<file path="src/rtl/usb_setup_decoder.sv">
// Captures 8-byte USB SETUP packets and decodes Bulk-Only MSD class requests (Mass Storage Reset,
// Get Max LUN). It also writes the Get Max LUN response byte, with a bounded wait on FIFO back-pressure.
module usb_setup_decoder #(
    parameter logic [7:0] MSD_LUN_NUM  = 8'd0,
    parameter logic [7:0] MSD_INTF_NUM = 8'd0,
    parameter int         RSP_WAIT_MAX = 16
) (
    input  logic        clk_i,
    input  logic        rst_i,
    input  logic        setup_i,
    input  logic        rxval_i,
    input  logic [7:0]  rxdat_i,
    output logic [7:0]  rsp_tx_dat_o,
    output logic        rsp_tx_ena_o,
    input  logic        rsp_tx_full_i,
    output logic        rsp_tx_err_o,
    output logic        req_val_o,
    output logic [7:0]  req_type_o,
    output logic [7:0]  req_code_o,
    output logic [15:0] req_value_o,
    output logic [15:0] req_index_o,
    output logic [15:0] req_length_o,
    output logic        req_stall_o,
    output logic        msd_rst_req_o,
    output logic        msd_get_max_lun_req_o
);
    localparam int WW = $clog2(RSP_WAIT_MAX) + 1;
    localparam logic [WW-1:0] WAIT_LAST = WW'(RSP_WAIT_MAX - 1);

    localparam logic [1:0] ST_IDLE     = 2'd0;
    localparam logic [1:0] ST_RECV     = 2'd1;
    localparam logic [1:0] ST_DECODE   = 2'd2;
    localparam logic [1:0] ST_RSP_WAIT = 2'd3;

    logic [1:0]    state_q, state_d;
    logic          setup_q;
    logic [3:0]    cnt_q, cnt_d;
    logic [WW-1:0] wait_q, wait_d;
    logic [7:0]    buf_q [0:7];
    logic          byte_we;
    logic [2:0]    byte_idx;
    logic          take;

    logic val_q, val_d, stall_q, stall_d, mrst_q, mrst_d, gml_q, gml_d, ena_q, ena_d, err_q, err_d;

    logic [7:0]  b_type, b_code;
    logic [15:0] b_value, b_index, b_length;
    logic        target, is_mrst, is_gml;

    assign b_type   = buf_q[0];
    assign b_code   = buf_q[1];
    assign b_value  = {buf_q[3], buf_q[2]};
    assign b_index  = {buf_q[5], buf_q[4]};
    assign b_length = {buf_q[7], buf_q[6]};

    assign target  = (b_type[6:5] == 2'b01) && (b_type[4:0] == 5'd1) &&
                     (b_index == {8'h00, MSD_INTF_NUM});
    assign is_mrst = target && (b_type == 8'h21) && (b_code == 8'hFF) &&
                     (b_value == 16'd0) && (b_length == 16'd0);
    assign is_gml  = target && (b_type == 8'hA1) && (b_code == 8'hFE) &&
                     (b_value == 16'd0) && (b_length == 16'd1);

    assign take = setup_i && rxval_i;

    always_comb begin
        state_d  = state_q;
        cnt_d    = cnt_q;
        wait_d   = wait_q;
        byte_we  = 1'b0;
        byte_idx = 3'd0;
        val_d    = 1'b0;
        stall_d  = 1'b0;
        mrst_d   = 1'b0;
        gml_d    = 1'b0;
        ena_d    = 1'b0;
        err_d    = 1'b0;
        case (state_q)
            ST_IDLE: begin
                if (setup_i) begin
                    state_d = ST_RECV;
                    cnt_d   = take ? 4'd1 : 4'd0;
                    byte_we = take;
                end
            end
            ST_RECV: begin
                if (setup_i) begin
                    if (take) begin
                        byte_we  = (cnt_q < 4'd8);
                        byte_idx = cnt_q[2:0];
                        cnt_d    = (cnt_q == 4'd9) ? 4'd9 : cnt_q + 4'd1;
                    end
                end else begin
                    // Only an exact 8-byte packet is decoded; anything else is dropped silently.
                    state_d = (setup_q && cnt_q == 4'd8) ? ST_DECODE : ST_IDLE;
                end
            end
            ST_DECODE: begin
                val_d   = 1'b1;
                mrst_d  = is_mrst;
                gml_d   = is_gml;
                stall_d = target && !is_mrst && !is_gml;
                wait_d  = '0;
                state_d = is_gml ? ST_RSP_WAIT : ST_IDLE;
            end
            default: begin
                // A new SETUP pre-empts the pending response.
                if (setup_i) begin
                    state_d = ST_RECV;
                    cnt_d   = take ? 4'd1 : 4'd0;
                    byte_we = take;
                end else if (!rsp_tx_full_i) begin
                    ena_d   = 1'b1;
                    state_d = ST_IDLE;
                end else if (wait_q == WAIT_LAST) begin
                    err_d   = 1'b1;
                    state_d = ST_IDLE;
                end else begin
                    wait_d = wait_q + 1'b1;
                end
            end
        endcase
    end

    always_ff @(posedge clk_i or posedge rst_i) begin
        if (rst_i) begin
            state_q      <= ST_IDLE;
            setup_q      <= 1'b0;
            cnt_q        <= 4'd0;
            wait_q       <= '0;
            val_q        <= 1'b0;
            stall_q      <= 1'b0;
            mrst_q       <= 1'b0;
            gml_q        <= 1'b0;
            ena_q        <= 1'b0;
            err_q        <= 1'b0;
            req_type_o   <= 8'd0;
            req_code_o   <= 8'd0;
            req_value_o  <= 16'd0;
            req_index_o  <= 16'd0;
            req_length_o <= 16'd0;
            for (int i = 0; i < 8; i++) buf_q[i] <= 8'd0;
        end else begin
            state_q <= state_d;
            setup_q <= setup_i;
            cnt_q   <= cnt_d;
            wait_q  <= wait_d;
            val_q   <= val_d;
            stall_q <= stall_d;
            mrst_q  <= mrst_d;
            gml_q   <= gml_d;
            ena_q   <= ena_d;
            err_q   <= err_d;
            if (byte_we) buf_q[byte_idx] <= rxdat_i;
            if (state_q == ST_DECODE) begin
                req_type_o   <= b_type;
                req_code_o   <= b_code;
                req_value_o  <= b_value;
                req_index_o  <= b_index;
                req_length_o <= b_length;
            end
        end
    end

    assign rsp_tx_dat_o          = MSD_LUN_NUM;
    assign rsp_tx_ena_o          = ena_q;
    assign rsp_tx_err_o          = err_q;
    assign req_val_o             = val_q;
    assign req_stall_o           = stall_q;
    assign msd_rst_req_o         = mrst_q;
    assign msd_get_max_lun_req_o = gml_q;
endmodule

</file>
<file path="config.mk">
export PLATFORM = asap7
export DESIGN_NAME = usb_setup_decoder
export DESIGN_NICKNAME = d
export VERILOG_FILES = /design/src/rtl/usb_setup_decoder.sv
export SDC_FILE = /design/constraint.sdc
export NUM_CORES = 1
export LEC_CHECK = 0
export ABC_AREA = 1
export BUFFER_PORTS_ARGS = -buffer_cell BUFx3_ASAP7_75t_R
export CAP_MARGIN = 20
export CORE_ASPECT_RATIO = 0.6
export CORE_MARGIN = 1
export CORE_UTILIZATION = 62
export CORNER = TC
export DETAILED_ROUTE_END_ITERATION = 10
export PLACE_DENSITY = 0.92
export SYNTH_ARGS = -nofsm -noshare
export SYNTH_HDL_FRONTEND = slang
export SYNTH_SLANG_ARGS = --single-unit
</file>
<file path="constraint.sdc">
# times in ps, capacitances in fF
create_clock -name clk_i -period 1350 [get_ports clk_i]
set_input_delay 202.5 -clock clk_i [delete_from_list [all_inputs] [get_ports clk_i]]
set_output_delay 202.5 -clock clk_i [all_outputs]
set_load 2 [all_outputs]
</file>
==> flow_metrics.env, run 1 <==
export IMPL_r2r_setup_slack_ps=967
export IMPL_r2r_end="b_length[4]"
export IMPL_synth_area_leader_cell="DFFASRHQNx1"
export IMPL_reg2reg_depth=6
export IMPL_viasPerCell=6.82
export IMPL_grt_pass1_wl_um=3130
export IMPL_ctsHoldBuffers=0
export IMPL_ys_seq_elements=146
export IMPL_clockBufferDepth=2
export IMPL_setup_violations=0
export IMPL_yosys_area_share_simple=0.211
export IMPL_vias=6811
export IMPL_die_x_um=18.5
export IMPL_synth_area_top_cells="DFFASRHQNx1 55%, NOR2x1 8.6%, AO21x1 8.2%"
export IMPL_synth_top_flop_cell="DFFASRHQNx1"
export IMPL_status="complete, no violations"
export IMPL_relSlewSlack=0.139
export IMPL_root_buffer="BUFx4"
export IMPL_design_core_area_um2=160
export IMPL_grt_max_degree=91
export IMPL_synth_avg_cell_area_um2=0.146
export IMPL_p_leak_uw=0.0815
export IMPL_synth_top_cell_area_share=0.549
export IMPL_critPathKind="input port to flop"
export IMPL_crit_start="setup_i"
export IMPL_cp_endpoint="b_code[7]"
export IMPL_finClkSkew_ps=6.89
export IMPL_synth_xor_area_share=0.00318
export IMPL_cts_buffers=17
export IMPL_synthTopCellsByCount="146 x DFFASRHQNx1, 104 x INVx1, 99 x NOR2x1"
export IMPL_grt_pass1_vias=6121
export IMPL_yosys_warnings=1
export IMPL_drv_cap=0
export IMPL_clk_pin_slew_ps=14
export IMPL_wl_per_cell_um=1.99
export IMPL_drive_gt1_frac=0.191
export IMPL_clkLatencyLatePin_ps=86
export IMPL_syn_area_um2=101
export IMPL_overflow=0
export IMPL_synthAdderAreaFrac=0
export IMPL_drt_wl_total_um=1990
export IMPL_std_cell_rows=36
export IMPL_finalPower_uw=578
export IMPL_cts_tree="done"
export IMPL_synth_compound_area_frac=0.162
export IMPL_antenna_cells=0
export IMPL_synth_comb_area_leader="simple AND/OR/NAND/NOR gates"
export IMPL_drtIter0Drc=247
export IMPL_final_hold_viol_count=0
export IMPL_portBuffers=82
export IMPL_drv_slew=0
export IMPL_synthCells=690
export IMPL_cts_sinks=146
export IMPL_p_per_area_nw_per_um2=4840
export IMPL_peakVddDrop_uv=3040
export IMPL_r2r_start="state_q[0]"
export IMPL_finalCritPeriodShare=0.300
export IMPL_gp_congestion=0.572
export IMPL_synth_most_common_cell="DFFASRHQNx1"
export IMPL_post_cts_setup_buffers=0
export IMPL_fin_nets=927
export IMPL_setup_tns_final_ps=0
export IMPL_post_dp_hpwl_um=1400
export IMPL_crit_fanout=19
export IMPL_seqCellArea_um2=55.3
export IMPL_cp_required_ps=1406
export IMPL_hp_class="flop to flop"
export IMPL_dieArea_um2=219
export IMPL_grt_usage=0.114
export IMPL_drcViolationCount=0
export IMPL_pin_count=91
export IMPL_multi_input_area_um2=37.8
export IMPL_rsz0062_at_grt="no"
export IMPL_fillCellCount=751
export IMPL_timing_fmax_mhz=2470
export IMPL_worst_slew_pin_slew_ps=275
export IMPL_htree_num_levels=4
export IMPL_first_pass_iters=4
export IMPL_post_cts_resize_count=0
export IMPL_synth_distinct_cells=30
export IMPL_end_kind="flop"
export IMPL_ys_seq_area_frac=0.549
export IMPL_fin_crit_ps=405
export IMPL_antenna_left=0
export IMPL_die_h_um=11.9
export IMPL_floorplan_initialDensity=0.631
export IMPL_area_growth_pct=18.5
export IMPL_synth_async_reset_ratio=1.00
export IMPL_critPathLaunchType="input port"
export IMPL_worstPathArrival_ps=461
==> area by class of cell <==
| type | instances | share of cell area |
|---|---|---|
| Multi-Input combinational cell | 402 | 0.317 |
| Tie cell | 154 | 0.0564 |
| Tap cell | 72 | 0.0176 |
| Timing Repair Buffer | 85 | 0.0628 |
| Sequential cell | 146 | 0.463 |
| Clock inverter | 10 | 0.00769 |
| Clock buffer | 21 | 0.0343 |
| Inverter | 108 | 0.0409 |
==> how the worst min path moves through the flow <==
stage | from | to | slack [ps] | cells after the start
5_1_grt | wait_q[2] | wait_q[2] | 67 | 1
3_3_place_gp | b_code[6] | b_code[6] | 63 | 1
2_1_floorplan | b_code[1] | b_code[1] | 60 | 1
4_1_cts | wait_q[2] | wait_q[2] | 64 | 1
6_report | b_code[6] | b_code[6] | 64 | 1
3_5_place_dp | wait_q[2] | wait_q[2] | 64 | 1
==> routing by layer <==
metal	track usage	wire length, um
M6	0	0
M3	0.204	892
M4	0.0356	309
M5	0.0286	61
M2	0.298	721
M7	0	0
==> state kept, by name, indices dropped and copies added, names as in the netlist <==
| signal | flops |
|---|---|
| b_type | 8 |
| b_length | 16 |
| rsp_tx_err_o | 1 |
| req_value_o | 16 |
| wait_q | 5 |
| rsp_tx_ena_o | 1 |
| cnt_q | 4 |
| b_code | 8 |
| req_code_o | 8 |
| b_index | 16 |
| req_type_o | 8 |
| req_index_o | 16 |
| req_length_o | 16 |
| req_val_o | 1 |
| req_stall_o | 1 |
| msd_get_max_lun_req_o | 1 |
| b_value | 16 |
| msd_rst_req_o | 1 |
| setup_q | 1 |
| state_q | 2 |
==> cell usage in the layout (no fill, tap or decap), types with 6 or more instances in the layout <==
| master | count |
|---|---|
| DFFASRHQNx1 | 146 |
| TIEHIx1 | 146 |
| INVx1 | 103 |
| NOR2x1 | 99 |
| AO21x1 | 94 |
| NAND2x1 | 93 |
| BUFx3 | 84 |
| OA21x2 | 36 |
| OAI21x1 | 29 |
| BUFx10 | 17 |
| AND4x1 | 10 |
| AND2x2 | 8 |
| TIELOx1 | 8 |
| AND3x1 | 7 |
| INVx4 | 6 |
| NAND2x2 | 6 |
==> report_power, final <==
group | switching (uW) | internal [uW]
registers | 38.3 | 200
logic | 116 | 105
clock network | 52.7 | 66.0
==> cell families after synthesis <==
family / count (synthesis)
XOR/XNOR: 2
AO/OA/AOI/OAI: 167
other: 2
AND/OR/NAND/NOR: 233
buffers and inverters: 140
flip-flops: 146
==> critical path: stages <==
cell	delay [ps]
BUFx3	20
AND2x2	30
AND5x1	95
AND2x2	75
NAND2x1	21
OAI21x1	11
==> metrics by stage <==
stage / instance area (um2) / hold slack (ps) / util / cells / setup WS, ps
2_1_floorplan: 107 / 60.0 / - / 842 / 752
3_3_place_gp: 114 / 63.3 / 0.717 / 967 / 870
3_5_place_dp: 114 / 63.7 / 0.717 / 967 / 867
4_1_cts: 119 / 64.2 / 0.748 / 998 / 951
5_1_grt: 119 / 66.6 / 0.748 / 998 / 940
6_report: 119 / 64.2 / 0.748 / 998 / 945
Note: power is estimated with default switching activity, not from simulation.
==> run 2, diff against run 1 <==
- CORE_UTILIZATION: 62 -> 53
- PLACE_DENSITY: 0.92 -> 0.85
- clock period: 1350 -> 350 ps (I/O delays scaled with it)
==> run 2 against run 1 <==
First-iteration DRC count up 4.9%. Cell count up 2.5%. Sequential share of layout area down 0.78 points. Die area increased by 15%. Sequential power grew to 3.8 times the previous value. Clock-buffer cell count is 5 higher. Clock power grew to 4.1 times the previous value. Total power rose to 3.9 times the previous value. Via count fell by 1.0%. Global-route usage fell by 1.5 points.
==> flow_metrics.env, run 2 (same netlist as run 1, synthesis figures left out) <==
export IMPL_status="complete, no violations"
export IMPL_dieArea_um2=251
export IMPL_timing_fmax_mhz=3040
export IMPL_wl_m3_um=876
export IMPL_r2r_setup_slack_ps=21
export IMPL_peakVddDrop_uv=5360
export IMPL_setup_tns_final_ps=0
export IMPL_drcViolationCount=0
export IMPL_cts_sinks=146
export IMPL_cts_tree="done"
export IMPL_setup_ws_ps=20.7
export IMPL_worst_path_max_delay_cell="DFFASRHQNx1"
export IMPL_worstPathArrival_ps=393
export IMPL_floorplan_initialDensity=0.539
export IMPL_clockBufferDepth=2
export IMPL_wl_m4_um=305
export IMPL_cp_top_family="simple AND/OR/NAND/NOR gates"
export IMPL_fin_nets=946
export IMPL_fin_crit_ps=329
export IMPL_drt_wl_total_um=2000
export IMPL_viasPerCell=6.59
export IMPL_p_per_area_nw_per_um2=18500
export IMPL_drtIter0Drc=259
export IMPL_first_pass_iters=6
export IMPL_finalCritPeriodShare=0.941
export IMPL_clk_pin_slew_ps=16
export IMPL_die_x_um=19.8
export IMPL_overflow=0
export IMPL_post_cts_setup_buffers=0
export IMPL_die_h_um=12.7
export IMPL_fin_cells=1023
export IMPL_pin_count=91
export IMPL_hp_class="input port to flop"
export IMPL_layout_common_cells="146 x DFFASRHQNx1, 146 x TIEHIx1, 103 x INVx1"
export IMPL_area_growth_pct=20.6
export IMPL_critPathLaunchType="flop"
export IMPL_design_core_area_um2=187
export IMPL_end_kind="flop"
export IMPL_antenna_cells=0
export IMPL_critPathKind="flop to flop"
export IMPL_root_buffer="BUFx4"
export IMPL_portBuffers=82
export IMPL_fillCellCount=967
export IMPL_drv_slew=0
export IMPL_relSlewSlack=0.465
export IMPL_worst_slew_pin_slew_ps=171
export IMPL_drive_gt1_frac=0.207
export IMPL_post_dp_hpwl_um=1460
export IMPL_post_cts_resize_count=0
export IMPL_grt_pass1_wl_um=3110
export IMPL_cp_slowest_stage_delay_ps=85
export IMPL_drv_cap=0
export IMPL_setup_violations=0
export IMPL_std_cell_rows=39
export IMPL_rsz0062_at_grt="no"
export IMPL_htree_num_levels=4
export IMPL_cp_num_buf_inv=2
export IMPL_p_leak_uw=0.0840
export IMPL_finClkSkew_ps=6.06
export IMPL_grt_max_degree=70
export IMPL_grt_usage=0.0984
export IMPL_ctsHoldBuffers=11
export IMPL_gp_congestion=0.588
export IMPL_fin_util=0.649
export IMPL_crit_fanout=16
export IMPL_vias=6740
export IMPL_final_hold_viol_count=0
export IMPL_clkLatencyLatePin_ps=85
export IMPL_cts_buffers=17
export IMPL_grt_pass1_vias=5969
export IMPL_antenna_left=0
export IMPL_crit_chain="INVx4, NAND2x2, INVx4, NAND2x2, AND4x2, NAND2x2, NAND2x1, OA21x2"
export IMPL_dpl_cell_count=979
export IMPL_hold_ws_ps=6.69
export IMPL_cp_common_cell="NAND2x2"
export IMPL_m2Wirelength_um=770
export IMPL_wl_per_cell_um=1.95
export IMPL_dpl_worst_slack_ps=32.4
export IMPL_cp_required_ps=414
## run 2: cell count changes in the layout (fill, tap and decap cells not counted), sizes merged
cell  before  now
BUF      106  130
INV      118  113
## run 2: routing by layer
layer  track usage  share of wire  vias to the layer above
M1               -              -                     2483
M2           0.262           0.39                     3656
M3           0.166           0.44                      540
M4          0.0410           0.15                       61
M5          0.0237          0.022                        0
M6               0              0                        0
M7               0              0                        -
## run 2: cell type report
type | instances | area (um2) | share of cell area
flip-flops and latches | 146 | 55.3 | 0.456
multi-input cells | 402 | 37.8 | 0.311
clock inverters | 5 | 0.452 | 0.00372
clock buffers | 26 | 4.86 | 0.0400
inverters | 108 | 4.88 | 0.0402
tie cells | 154 | 6.74 | 0.0555
repair buffers | 104 | 9.08 | 0.0748
well taps | 78 | 2.27 | 0.0187
## run 2: worst paths after layout
| path | start | to | cells past startpoint |
|---|---|---|---|
| hold / removal | rsp_tx_full_i | rsp_tx_ena_o | 4 |
| setup reg to reg | state_q[0] | b_index[1] | 8 |
| hold reg to reg | b_code[1] | b_code[1] | 1 |
| setup / recovery | state_q[0] | b_index[1] | 8 |
| min in group asynchronous | rst_i | req_val_o | 4 |
| max in group asynchronous | rst_i | b_code[0] | 5 |
## run 2: tightest hold or removal path, cell delays in order
cell    delay, ps
BUFx2          13
BUFx3          16
INVx1           7
AND3x1         15
## run 2: per-stage QoR
step	total power [uW]	cell area (um2)
final	2250	121
after CTS	2250	121
after floorplan	1520	107
after global placement	1760	115
after global routing	2320	121
after detailed placement	1770	115
## run 2: power by group
part / switching [uW] / internal (uW) / total [uW]
registers: 145 / 770 / 916
clock network: 194 / 288 / 482
logic: 448 / 403 / 851
total: 787 / 1460 / 2250
==> run 3, diff against run 2 <==
- CORE_UTILIZATION: 53 -> 62
- PLACE_DENSITY: 0.85 -> 0.92
- clock period: 350 -> 410 ps (I/O delays scaled with it)
==> run 3 against run 2 <==
Total power down 17%. Clock skew down 0.43 ps. Core utilization up 10 points. Critical endpoint is now b_index[4]. Largest power group unchanged.
==> flow_metrics.env, run 3 (same netlist as run 1, synthesis figures left out) <==
export IMPL_p_comb_frac=0.386
export IMPL_peakVddDrop_uv=7660
export IMPL_p_seq_frac=0.418
export IMPL_clkLatencyLatePin_ps=85
export IMPL_grt_pass1_wl_um=3030
export IMPL_critPathKind="flop to flop"
export IMPL_crit_chain="NAND2x1, AND4x2, NAND2x2, NAND2x1, OA21x2"
export IMPL_antenna_cells=0
export IMPL_cts_buffers=17
export IMPL_min_delay_start="rxdat_i[2]"
export IMPL_dieArea_um2=219
export IMPL_hp_class="input port to flop"
export IMPL_post_cts_setup_buffers=0
export IMPL_root_buffer="BUFx4"
export IMPL_drv_cap=0
export IMPL_cts_sinks=146
export IMPL_pin_count=91
export IMPL_finClkSkew_ps=5.63
export IMPL_fin_util=0.750
export IMPL_final_hold_viol_count=0
export IMPL_cp_top_family="simple AND/OR/NAND/NOR gates"
export IMPL_rsz0062_at_grt="no"
export IMPL_grt_usage=0.110
export IMPL_r2r_start="state_q[0]"
export IMPL_cp_required_ps=474
export IMPL_swShare=0.362
export IMPL_die_h_um=11.9
export IMPL_cts_tree="done"
export IMPL_intPower_uw=1200
export IMPL_cp_num_buf_inv=0
export IMPL_grt_max_degree=82
export IMPL_drcViolationCount=0
export IMPL_clock_power_share=0.197
export IMPL_layout_common_cells="146 x DFFASRHQNx1, 146 x TIEHIx1, 103 x INVx1"
export IMPL_post_cts_resize_count=0
export IMPL_worstPathArrival_ps=394
export IMPL_clockBufferDepth=2
export IMPL_overflow=0
export IMPL_p_per_area_nw_per_um2=15700
export IMPL_viasPerCell=6.80
export IMPL_worst_slew_pin_slew_ps=169
export IMPL_grt_pass1_vias=5892
export IMPL_finish_instance_area_um2=120
export IMPL_floorplan_initialDensity=0.631
export IMPL_design_core_area_um2=160
export IMPL_fin_crit_ps=330
export IMPL_vias=6823
export IMPL_die_x_um=18.5
export IMPL_post_dp_hpwl_um=1400
export IMPL_drtIter0Drc=204
export IMPL_gp_congestion=0.585
export IMPL_finalCritPeriodShare=0.806
export IMPL_portBuffers=82
export IMPL_relSlewSlack=0.473
export IMPL_worst_path_max_delay_cell="DFFASRHQNx1"
export IMPL_htree_num_levels=4
export IMPL_p_leak_uw=0.0817
export IMPL_setup_violations=0
export IMPL_timing_fmax_mhz=3030
export IMPL_clk_pin_slew_ps=16
export IMPL_std_cell_rows=36
export IMPL_antenna_left=0
export IMPL_setup_tns_final_ps=0
export IMPL_fin_nets=933
export IMPL_area_growth_pct=18.7
export IMPL_first_pass_iters=4
export IMPL_drt_wl_total_um=1940
export IMPL_finalPower_uw=1870
export IMPL_drv_slew=0
export IMPL_status="complete, no violations"
export IMPL_crit_fanout=16
export IMPL_wl_per_cell_um=1.93
export IMPL_cp_common_cell="NAND2x1"
export IMPL_cp_slowest_stage_delay_ps=86
export IMPL_dpl_cell_area_um2=115
export IMPL_switchingPower_uw=677
export IMPL_end_kind="flop"
export IMPL_ctsHoldBuffers=2
export IMPL_drive_gt1_frac=0.195
export IMPL_critPathLaunchType="flop"
export IMPL_crit_start="state_q[0]"
==> run 3: per-layer routing <==
metal | GRT usage | wire [um] | vias up
M1 | - | - | 2456
M2 | 0.281 | 705 | 3686
M3 | 0.191 | 843 | 615
M4 | 0.0471 | 334 | 66
M5 | 0.0284 | 55 | 0
M6 | 0 | 0 | 0
M7 | 0 | 0 | -
==> run 3: final cells by class <==
cell class,instances,area [um2]
Sequential cell,146,55.3
Fill cell,736,39.9
Multi-Input combinational cell,402,37.8
Timing Repair Buffer,91,8.08
Tie cell,154,6.74
Inverter,108,4.88
Clock buffer,19,3.65
Tap cell,72,2.10
Clock inverter,11,1.01
==> run 3: per-stage QoR <==
stage | instances | hold slack, ps | worst slack (ps)
3_3_place_gp | 969 | 63.6 | 94.3
2_1_floorplan | 842 | 51.1 | 98.9
5_1_grt | 1003 | 3.05 | 69.4
6_report | 1003 | 6.83 | 79.7
4_1_cts | 1001 | 0.0571 | 83.8
3_5_place_dp | 969 | 63.8 | 87.2
==> run 3: final timing paths <==
path / end / slack, ps / depth (start not counted)
min: b_length[10] / 7 / 2
min reg2reg: b_code[4] / 64 / 1
max reg2reg: b_index[4] / 80 / 5
max: b_index[4] / 80 / 5
max in group asynchronous: cnt_q[1] / 253 / 4
min in group asynchronous: req_value_o[3] / 15 / 3
==> run 3: worst register-to-register path: stages (launching register included) <==
cell	delay, ps
DFFASRHQNx1	86
NAND2x1	66
AND4x2	67
NAND2x2	40
NAND2x1	27
OA21x2	25
==> run 3: power by group through the flow <==
stage	sequential (uW)	clock, uW	combinational (uW)
floorplan	771	0	526
global placement	786	0	710
detailed placement	789	0	718
CTS	780	369	723
global route	790	382	760
finish	782	368	722
